## src/rtl/led_scan_driver.sv

```systemverilog
// 4x4 LED matrix scan driver: serial frame capture, double buffer, row scan.
// Optional anti-ghost blanking at the start of each row: `define LED_SCAN_BLANK_EN.
module led_scan_driver #(
   parameter int unsigned SCAN_DIV     = 250,
   parameter int unsigned BLANK_CYCLES = 8
) (
   input  logic clk_in,
   input  logic rst_n_in,
   input  logic bit_valid_in,
   input  logic data_in,
   input  logic frame_sync_in,
   output logic data_x1,
   output logic data_x2,
   output logic data_x3,
   output logic data_x4,
   output logic data_y1,
   output logic data_y2,
   output logic data_y3,
   output logic data_y4,
   output logic frame_done_out
);

   // Counter wide enough for both the row period and the blank window.
   localparam int unsigned LP_CNT_MAX =
      (BLANK_CYCLES > SCAN_DIV) ? BLANK_CYCLES : SCAN_DIV;
   localparam int unsigned CW =
      (LP_CNT_MAX > 2) ? $clog2(LP_CNT_MAX) : 1;

   typedef enum logic [1:0] {
      ROW0,
      ROW1,
      ROW2,
      ROW3
   } state_t;

   state_t        r_state;
   state_t        w_state_nxt;
   logic [CW-1:0] r_row_cnt;
   logic          w_row_end;
   logic          w_commit;
   logic          w_blank;

   logic [15:0]   r_shadow;
   logic [15:0]   w_shadow_nxt;
   logic [15:0]   r_pending;
   logic [15:0]   r_display;
   logic          r_pend_flag;
   logic [3:0]    r_bit_cnt;
   logic [3:0]    w_idx;
   logic          w_last;
   logic          r_frame_done;

   logic [3:0]    r_x;
   logic [3:0]    r_y;
   logic [3:0]    w_x_nxt;
   logic [3:0]    w_y_nxt;

   assign w_row_end = (r_row_cnt == CW'(SCAN_DIV - 1));
   assign w_commit  = w_row_end && (r_state == ROW3);

`ifdef LED_SCAN_BLANK_EN
   assign w_blank = (r_row_cnt < CW'(BLANK_CYCLES));
`else
   assign w_blank = 1'b0;
`endif

   // Sync overrides the bit position, so a synced bit always lands at 0.
   assign w_idx  = frame_sync_in ? 4'd0 : r_bit_cnt;
   assign w_last = bit_valid_in && (w_idx == 4'd15);

   always_comb begin
      w_shadow_nxt        = r_shadow;
      w_shadow_nxt[w_idx] = data_in;
   end

   always_ff @(posedge clk_in or negedge rst_n_in) begin
      if (!rst_n_in) begin
         r_shadow     <= '0;
         r_bit_cnt    <= '0;
         r_pending    <= '0;
         r_pend_flag  <= 1'b0;
         r_display    <= '0;
         r_frame_done <= 1'b0;
      end else begin
         r_frame_done <= w_last;
         if (bit_valid_in) begin
            r_shadow  <= w_shadow_nxt;
            r_bit_cnt <= w_idx + 4'd1;
         end else if (frame_sync_in) begin
            r_bit_cnt <= '0;
         end
         if (w_commit && r_pend_flag) begin
            r_display <= r_pending;
         end
         // A frame landing on the commit edge wins the flag for next cycle.
         if (w_last) begin
            r_pending   <= w_shadow_nxt;
            r_pend_flag <= 1'b1;
         end else if (w_commit) begin
            r_pend_flag <= 1'b0;
         end
      end
   end

   always_ff @(posedge clk_in or negedge rst_n_in) begin
      if (!rst_n_in) begin
         r_state   <= ROW0;
         r_row_cnt <= '0;
      end else begin
         r_state <= w_state_nxt;
         if (w_row_end) begin
            r_row_cnt <= '0;
         end else begin
            r_row_cnt <= r_row_cnt + 1'b1;
         end
      end
   end

   always_comb begin
      w_state_nxt = r_state;
      w_y_nxt     = 4'hF;
      w_x_nxt     = 4'h0;
      unique case (r_state)
         ROW0: begin
            w_y_nxt = 4'b1110;
            w_x_nxt = r_display[3:0];
            if (w_row_end) w_state_nxt = ROW1;
         end
         ROW1: begin
            w_y_nxt = 4'b1101;
            w_x_nxt = r_display[7:4];
            if (w_row_end) w_state_nxt = ROW2;
         end
         ROW2: begin
            w_y_nxt = 4'b1011;
            w_x_nxt = r_display[11:8];
            if (w_row_end) w_state_nxt = ROW3;
         end
         ROW3: begin
            w_y_nxt = 4'b0111;
            w_x_nxt = r_display[15:12];
            if (w_row_end) w_state_nxt = ROW0;
         end
         default: begin
            w_state_nxt = ROW0;
         end
      endcase
      if (w_blank) begin
         w_y_nxt = 4'hF;
         w_x_nxt = 4'h0;
      end
   end

   always_ff @(posedge clk_in or negedge rst_n_in) begin
      if (!rst_n_in) begin
         r_x <= 4'h0;
         r_y <= 4'hF;
      end else begin
         r_x <= w_x_nxt;
         r_y <= w_y_nxt;
      end
   end

   assign data_x1        = r_x[0];
   assign data_x2        = r_x[1];
   assign data_x3        = r_x[2];
   assign data_x4        = r_x[3];
   assign data_y1        = r_y[0];
   assign data_y2        = r_y[1];
   assign data_y3        = r_y[2];
   assign data_y4        = r_y[3];
   assign frame_done_out = r_frame_done;

endmodule

```

## config.mk

```make
export PLATFORM = asap7
export DESIGN_NAME = led_scan_driver
export DESIGN_NICKNAME = d
export VERILOG_FILES = /design/src/rtl/led_scan_driver.sv
export SDC_FILE = /design/constraint.sdc
export NUM_CORES = 1
export LEC_CHECK = 0
export BUFFER_PORTS_ARGS = -buffer_cell BUFx2_ASAP7_75t_R
export CAP_MARGIN = 20
export CORE_UTILIZATION = 55
export CORNER = TC
export DETAILED_ROUTE_END_ITERATION = 12
export GPL_ROUTABILITY_DRIVEN = 0
export PLACE_DENSITY = 0.79
export SLEW_MARGIN = 5
export SYNTH_ARGS = -nofsm -noshare
export SYNTH_HDL_FRONTEND = slang
export SYNTH_SLANG_ARGS = --single-unit
export TNS_END_PERCENT = 10
```

## constraint.sdc

```tcl
# times in ps, capacitances in fF
create_clock -name clk_in -period 265 [get_ports clk_in]
set_input_delay 53 -clock clk_in [delete_from_list [all_inputs] [get_ports clk_in]]
set_output_delay 53 -clock clk_in [all_outputs]
set_load 1 [all_outputs]
```

==> results of run 1 <==
## worst paths after layout
kind                               startpoint            end  slack [ps]  depth (start not counted)
worst max-delay path             r_row_cnt[4]  r_display[14]           4                          5
worst min-delay path                 rst_n_in   r_display[1]           9                          2
worst max register to register   r_row_cnt[4]  r_display[14]           4                          5
worst min register to register  r_pending[10]  r_display[10]          55                          1
max in group asynchronous            rst_n_in   r_row_cnt[0]         163                          3
min in group clk_in             frame_sync_in   r_bit_cnt[1]          28                          3
## critical path, delay by kind of cell (launching register included)
kind,cells,cell delay (ps)
AOI/OAI and AO/OA,1,12
DFF,1,68
buffers and inverters,1,28
and+or+nand+nor,3,128
## layout make-up
type                            count  area [um2]
Clock inverter                      1      0.0875
Multi-Input combinational cell    192        19.4
Tap cell                           68        1.98
Inverter                           30        1.33
Sequential cell                    71        26.9
Clock buffer                       15        1.63
Fill cell                         435        29.2
Tie cell                           71        3.11
Timing Repair Buffer               35        3.09
## Yosys cell counts
master,n,area share (%)
AO21x1,19,3.3
OR5x1,1,0.23
OAI21x1,9,2.1
OR4x1,7,1.4
AND2x2,22,3.9
XOR2x2,1,0.32
TIEHIx1,1,0.088
OA211x2,4,0.93
BUFx3,4,0.70
AOI21x1,33,7.7
AND4x1,8,1.6
AND3x1,15,2.6
AND5x1,2,0.47
OR3x1,4,0.70
NOR3x1,3,0.96
OA21x2,8,1.6
DFFASRHQNx1,71,54
XNOR2x2,5,1.6
BUFx4f,1,0.23
INVx2,1,0.12
INVx1,29,2.5
BUFx2,8,1.2
NOR2x1,16,2.8
BUFx6f,6,1.8
BUFx12f,1,0.53
AND2x4,4,1.2
NAND2x1,19,3.3
OR2x2,12,2.1
## repair_timing
action,in CTS,in global routing
endpoints found under the setup margin,2,15
setup buffers,1,2
hold buffers,1,0
endpoints found under the hold margin,13,0
pin swaps,0,2
## metal layers
metal,share of wire (%),vias to the layer above,global-route usage [%]
M7,0,-,0
M6,0,0,0
M5,1.5,0,1.73
M4,7.4,11,2.75
M3,52,108,14.0
M2,39,1667,16.2
M1,-,1153,-
## logic make-up after synthesis
group	count (synthesis)	share of synthesized area, %
simple gates	113	21.3
compound gates	73	15.7
flops	71	53.9
buf+inv	50	7.04
xor+xnor	6	1.93
other cells	1	0.0876
## through the flow
| stage | setup WS, ps | total power [mW] | instances | util [%] |
|---|---|---|---|---|
| finish | 4.50 | 0.531 | 483 | 66.4 |
| CTS | 2.58 | 0.534 | 481 | 66.2 |
| detailed placement | 5.30 | 0.329 | 463 | 64.0 |
| floorplan | 0.709 | 0.316 | 384 | - |
| global route | -1.47 | 0.549 | 483 | 66.4 |
| global placement | 8.30 | 0.328 | 463 | 64.0 |
## flip-flops by register name, summed over array words and instances (netlist names)
register	flops
r_display	16
r_pending	16
r_shadow	15
r_row_cnt	8
r_bit_cnt	4
r_x	4
r_y	4
r_state	2
frame_done_out	1
r_pend_flag	1
## power groups by stage
stage / logic [mW] / clock network, mW / registers, mW
after floorplan: 0.0517 / 0 / 0.264
after global placement: 0.0604 / 0 / 0.268
after detailed placement: 0.0609 / 0 / 0.268
after global routing: 0.0652 / 0.223 / 0.260
final: 0.0615 / 0.210 / 0.260
after CTS: 0.0614 / 0.213 / 0.260
==> reports/metrics.yaml, run 1 <==
clkTransAtPathRegs_ps: 35
timing.slew.headroom_pct: 71.6
layout_common_cells: "71 x DFFASRHQNx1, 71 x TIEHIx1, 33 x AOI21x1"
ys_ff_latch: 71
final_max_slew_viol_count: 0
port_buffers: 13
cts_tree: "done"
grt_pass1_vias: 2725
numCtsBuffers: 9
start_util_pct: 57.5
io_pins: 14
wl_m4_um: 53
combPwrFrac_pct: 11.6
critPathSlowestCell: "DFFASRHQNx1"
grt_max_degree: 55
areaGrowthSynthToFinish_pct: 15.4
cp-end-kind: "register"
hold_viol: 0
critPathKind: "reg2reg"
swShare_pct: 28.9
worstHoldPathType: "in2async"
synthCells: 314
placed_cell_area_um2: 55.5
cap_violations: 0
critPathLaunchType: "register"
grt_overflow: 0
cts_max_path_buffers: 2
critPathMaxStageDelay_ps: 68
die-area_um2: 133
p_int_uw: 378
leakagePower_nw: 44.8
drtIter0Drc: 60
avgViaCountPerCell: 6.08
grt_usage_pct: 7.06
fin_crit_sh_pct: 98.3
hpwl_um: 537
post_drt_wl_per_cell_um: 1.49
die_y_um: 11.5
hold_slack_ps: 8.80
cellPowerDensity_nw_per_um2: 9230
yosys_warnings: 1
num_rows: 34
grt_pass1_wl_um: 1240
avgSynthCellArea_um2: 0.159
drc: 0
pwr-share-seq_pct: 48.8
postRouteAntennaNets: 0
synth_cell_type_count: 28
clock_skew_ps: 6.38
power_frac_clock_pct: 39.6
post_cts_resize_count: 0
n_antenna_cell: 0
final_cell_area_um2: 57.6
core_area_um2: 86.8
worstPathCellList: "OR4x1 > OR5x1 > BUFx6f > AND2x2 > AOI21x1"
finalSetupTns_ps: 0
nets: 415
num_vias: 2939
fin_crit_ps: 261
status: "finished clean"
htree_levels: 3
cts_num_sinks: 71
arrival_ps: 304
setup_viol: 0
die_w_um: 11.5
rsz0062_at_grt: "true"
clk_latency_ps: 64
ys_seq_area_share_pct: 53.9
netlist_area_um2: 49.9
first_pass_iters: 3
irDropWorstVdd_mv: 3.29
worst-path-max-fanout: 19
clockRootBuffer: "BUFx2"
m2_length_um: 283
wl_m3_um: 372
wirelength_um: 721
drive_gt1_share_pct: 26.0
fmax_mhz: 3840
required_ps: 309
max_slew.worst_pin.slew_ps: 90.9
p_switching_uw: 153
Power figures use the tool's default switching activity.
==> inputs of run 2 (changes only) <==
--- a/config.mk
+++ b/config.mk
@@ -12,5 +12,5 @@
 export DETAILED_ROUTE_END_ITERATION = 12
 export GPL_ROUTABILITY_DRIVEN = 0
-export PLACE_DENSITY = 0.79
+export PLACE_DENSITY = 0.76
 export SLEW_MARGIN = 5
 export SYNTH_ARGS = -nofsm -noshare
==> constraint.sdc (replaced) <==
# times in ps, capacitances in fF
create_clock -name clk_in -period 265 [get_ports clk_in]
set_input_delay 39.75 -clock clk_in [delete_from_list [all_inputs] [get_ports clk_in]]
set_output_delay 39.75 -clock clk_in [all_outputs]
set_load 1 [all_outputs]
==> reports/metrics.yaml, run 2 (same netlist as run 1, synthesis figures left out) <==
status: "finished clean"
areaGrowthSynthToFinish_pct: 14.5
r2r_cells: 6
arrival_ps: 316
drive_gt1_share_pct: 25.7
max_slew.worst_pin.slew_ps: 97.6
avgViaCountPerCell: 6.19
cts_num_sinks: 71
critPathKind: "reg2reg"
hold_slack_ps: 6.03
grt_max_degree: 55
nFillCells: 451
rsz0062_at_grt: "false"
wirelength_um: 773
die-area_um2: 133
grt_usage_pct: 7.59
fmax_mhz: 3860
r2r-start: "r_row_cnt[6]"
n_antenna_cell: 0
htree_levels: 3
layout_common_cells: "71 x DFFASRHQNx1, 71 x TIEHIx1, 33 x AOI21x1"
layout.cells.non_filler: 481
hpwl_um: 567
num_vias: 2977
worstPathCellList: "OR4x1 > BUFx3 > OR3x1 > BUFx3 > AND3x1 > AO21x1"
fin_total_pwr_uw: 505
cp.buffers_inverters: 2
multi_input_area_um2: 19.4
fin_crit_ps: 259
io_pins: 14
die_y_um: 11.5
drc: 0
crit_end: "r_row_cnt[5]"
cts_tree: "done"
register_area_um2: 26.9
fin_util_pct: 65.9
start_util_pct: 57.5
setup_ws_ps: 6.18
clockRootBuffer: "BUFx2"
setup_viol: 0
hold_viol: 0
timing.slew.headroom_pct: 69.5
worstReg2RegEnd: "r_row_cnt[5]"
port_buffers: 13
required_ps: 322
placed_cells_incl_taps: 464
drtIter0Drc: 46
finalSetupTns_ps: 0
num_rows: 34
clkTransAtPathRegs_ps: 32
nets: 415
cpLargestDelayFamily: "simple AND/OR/NAND/NOR gates"
cts_max_path_buffers: 2
core_area_um2: 86.8
cap_violations: 0
die_w_um: 11.5
clock_skew_ps: 5.44
cp.depth: 6
critPathSlowestCell: "DFFASRHQNx1"
crit_top_cell: "BUFx3"
cellPowerDensity_nw_per_um2: 8850
clk_latency_ps: 62
reg_top3: "r_display x16, r_pending x16, r_shadow x15"
grt_pass1_wl_um: 1310
leakagePower_nw: 43.9
final_max_slew_viol_count: 0
cp-end-kind: "register"
fin_crit_sh_pct: 97.7
worstHoldPathType: "in2async"
pre_cts_ws_ps: 10.5
numCtsBuffers: 9
final_cell_area_um2: 57.1
grt_pass1_vias: 2761
worst-path-max-fanout: 5
grt_overflow: 0
placed_cell_area_um2: 55.6
critPathMaxStageDelay_ps: 68
critPathLaunchType: "register"
first_pass_iters: 3
r2r_setup_slack_ps: 6
irDropWorstVdd_mv: 3.00
postRouteAntennaNets: 0
critPathLaunch: "r_row_cnt[6]"
post_drt_wl_per_cell_um: 1.61
run 2: cell count changes in the layout (fill, tap and decap cells not counted), sizes merged:
cell / previous run / this run
BUF: 50 / 49
INV: 31 / 30
run 2: routing by layer:
metal	vias to the layer above	part of all wire, %	GRT usage, %	wire (um)
M2	1686	38	16.6	293
M5	0	1.4	1.92	11
M7	-	0	0	0
M1	1151	-	-	-
M3	128	54	16.1	417
M4	12	6.6	2.39	51
M6	0	0	0	0
run 2: worst min-delay path: cells and delay by family:
| family | cells | cell delay (ps) |
|---|---|---|
| buf+inv | 3 | 61 |
run 2: report_power, final:
| part | total (mW) | internal (mW) | switching, mW |
|---|---|---|---|
| logic | 0.0620 | 0.0261 | 0.0358 |
| registers | 0.261 | 0.247 | 0.0140 |
| clock network | 0.183 | 0.0821 | 0.101 |
| total | 0.505 | 0.355 | 0.151 |
run 2: what timing repair did:
action,CTS,global route
hold buffers,3,0
setup buffers,0,0
endpoints found under the hold margin,17,0
resized for setup,0,0
run 2: worst min path at each step:
stage                        start     endpoint  slack (ps)  depth (start not counted)
after global routing      rst_n_in       r_x[3]           2                          3
after detailed placement  rst_n_in  r_pend_flag          56                          1
final                     rst_n_in       r_x[3]           6                          3
after CTS                 rst_n_in       r_x[3]           4                          3
after floorplan           rst_n_in       r_y[0]          13                          0
after global placement    rst_n_in  r_pend_flag          55                          1
run 2: layout make-up:
cell class	count	share of cell area, %
sequential	71	47.1
multi-input combinational	192	34.0
tie	71	5.44
timing repair buffer	35	5.26
tap	68	3.47
clock buffer	14	2.37
inverter	30	2.32
==> inputs of run 3 (changes only) <==
Settings changed: ABC_AREA set to 1, CORE_UTILIZATION 55 to 56, PLACE_DENSITY 0.76 to 0.77.
==> reports/metrics.yaml, run 3 <==
status: "finished clean"
r2r_setup_slack_ps: 15
num_vias: 3383
max_slew.worst_pin.slew_ps: 108
synth_top_area_share_pct: 46.9
worstPathCellList: "NOR2x2 > NAND2x2 > INVx2 > NAND2x2 > BUFx6f > NAND2x1 > OAI21x1"
nets: 494
post_cts_resize_count: 0
drc: 0
synth_comb_area_leader: "simple AND/OR/NAND/NOR gates"
arrival_ps: 294
post-cts-setup-buffers: 0
final_max_slew_viol_count: 0
timing.slew.headroom_pct: 66.1
yosysTopAreaCell: "DFFASRHQNx1"
placed_cell_area_um2: 63.8
grt_max_degree: 37
cpLargestDelayFamily: "simple AND/OR/NAND/NOR gates"
cts_num_sinks: 71
layout_common_cells: "71 x DFFASRHQNx1, 71 x TIEHIx1, 66 x INVx1"
grt_overflow: 0
worstHoldPathType: "in2async"
areaGrowthSynthToFinish_pct: 14.9
hold_viol: 0
synth_simple_gate_area_share_pct: 24.8
drtIter0Drc: 59
fmax_mhz: 4010
yosys_warnings: 1
synthAdderAreaFrac_pct: 0
nFillCells: 575
clkTransAtPathRegs_ps: 36
m2_length_um: 324
synth_cell_type_count: 29
required_ps: 310
num_rows: 37
ys.flop_type: "DFFASRHQNx1"
cts_hold_buf: 3
fin_crit_sh_pct: 94.2
netlist_top_cells_count: "71 x DFFASRHQNx1, 66 x INVx1, 55 x OAI21x1, 54 x NAND2x1, 24 x NOR2x1"
synthCells: 386
cts_tree: "done"
cp.buffers_inverters: 2
port_buffers: 13
synth_compound_area_share_pct: 18.4
cp-end-kind: "register"
critPathLaunchType: "register"
postRouteAntennaNets: 0
wl_m3_um: 444
grt_pass1_vias: 3250
cts_max_path_buffers: 2
numCtsBuffers: 9
hold_slack_ps: 17.2
crit_top_cell: "NAND2x2"
ys_ff_latch: 71
n_antenna_cell: 0
drive_gt1_share_pct: 19.2
post_drt_wl_per_cell_um: 1.47
die_y_um: 12.1
grt_usage_pct: 7.62
async_reset_ff_share_pct: 100
die_w_um: 12.1
synth.most_common_cell: "DFFASRHQNx1"
cap_violations: 0
critPathKind: "reg2reg"
ys_seq_area_share_pct: 46.9
netlist_area_um2: 57.4
leakagePower_nw: 49.6
fin_util_pct: 65.4
start_util_pct: 56.9
grt_pass1_wl_um: 1480
htree_levels: 3
core_area_um2: 101
clock_skew_ps: 7.09
fin_crit_ps: 250
io_pins: 14
cellPowerDensity_nw_per_um2: 8020
avgViaCountPerCell: 5.96
irDropWorstVdd_mv: 3.66
setup_viol: 0
pre_cts_ws_ps: 18.0
rsz0062_at_grt: "false"
synth-xor-area-share_pct: 1.40
critPathSlowestCell: "DFFASRHQNx1"
setup_ws_ps: 15.3
wl_m4_um: 52
reg_top3: "r_display x16, r_pending x16, r_shadow x15"
critPathMaxStageDelay_ps: 82
final_cell_area_um2: 66.0
clockRootBuffer: "BUFx2"
first_pass_iters: 2
worst-path-max-fanout: 16
hpwl_um: 635
finalSetupTns_ps: 0
avgSynthCellArea_um2: 0.149
wirelength_um: 835
die-area_um2: 147
synth.area.top_cells: "DFFASRHQNx1 47%, OAI21x1 11%, NAND2x1 8.2%"
clk_latency_ps: 65
[run 3: path summary, 6_finish.rpt]
kind                               start             end  cells after the start
max                         r_bit_cnt[2]   r_pending[11]                      7
max reg2reg                 r_bit_cnt[2]   r_pending[11]                      7
min reg2reg                 r_display[3]          r_x[3]                      1
min                             rst_n_in          r_y[0]                      4
max in group asynchronous       rst_n_in  frame_done_out                      5
min in group clk_in        frame_sync_in    r_bit_cnt[1]                      3
[run 3: tightest hold or removal path, delay by kind of cell]
family   cells  cell delay [ps]
buf+inv      4               72
[run 3: report_power, final]
part | total (mW) | leakage [nW] | internal (mW) | switching, mW
Combinational | 0.0757 | 35.8 | 0.0242 | 0.0514
Clock | 0.229 | 2.35 | 0.116 | 0.113
Sequential | 0.224 | 11.4 | 0.218 | 0.00609
[run 3: per-layer routing]
| metal | up-vias | track usage, % | part of all wire (%) |
|---|---|---|---|
| M7 | - | 0 | 0 |
| M6 | 0 | 0 | 0 |
| M5 | 0 | 2.17 | 1.7 |
| M4 | 15 | 2.15 | 6.2 |
| M3 | 108 | 16.3 | 53 |
| M2 | 1924 | 16.6 | 39 |
| M1 | 1336 | - | - |
[run 3: final cells by class]
cell class,instances,area [um2],share of cell area (%)
clock buffers,14,1.68,2.54
clock inverters,2,0.175,0.265
inverters,70,3.16,4.79
multi-input cells,230,25.6,38.8
flip-flops and latches,71,26.9,40.8
well taps,74,2.16,3.27
tie cells,71,3.11,4.71
repair buffers,36,3.19,4.84
[run 3: cells by family (layout without fill, tap and decap cells)]
family,Yosys count,in the layout
AOI/OAI and AO/OA,92,92
xor gates and xnor gates,5,5
buffers and inverters,84,122
DFF,71,71
other,1,71
and+or+nand+nor,133,133
[run 3: per-stage QoR]
stage | std cells | total power, mW
final | 568 | 0.529
after floorplan | 456 | 0.290
after detailed placement | 548 | 0.307
after global routing | 568 | 0.547
after global placement | 548 | 0.306
after CTS | 567 | 0.532
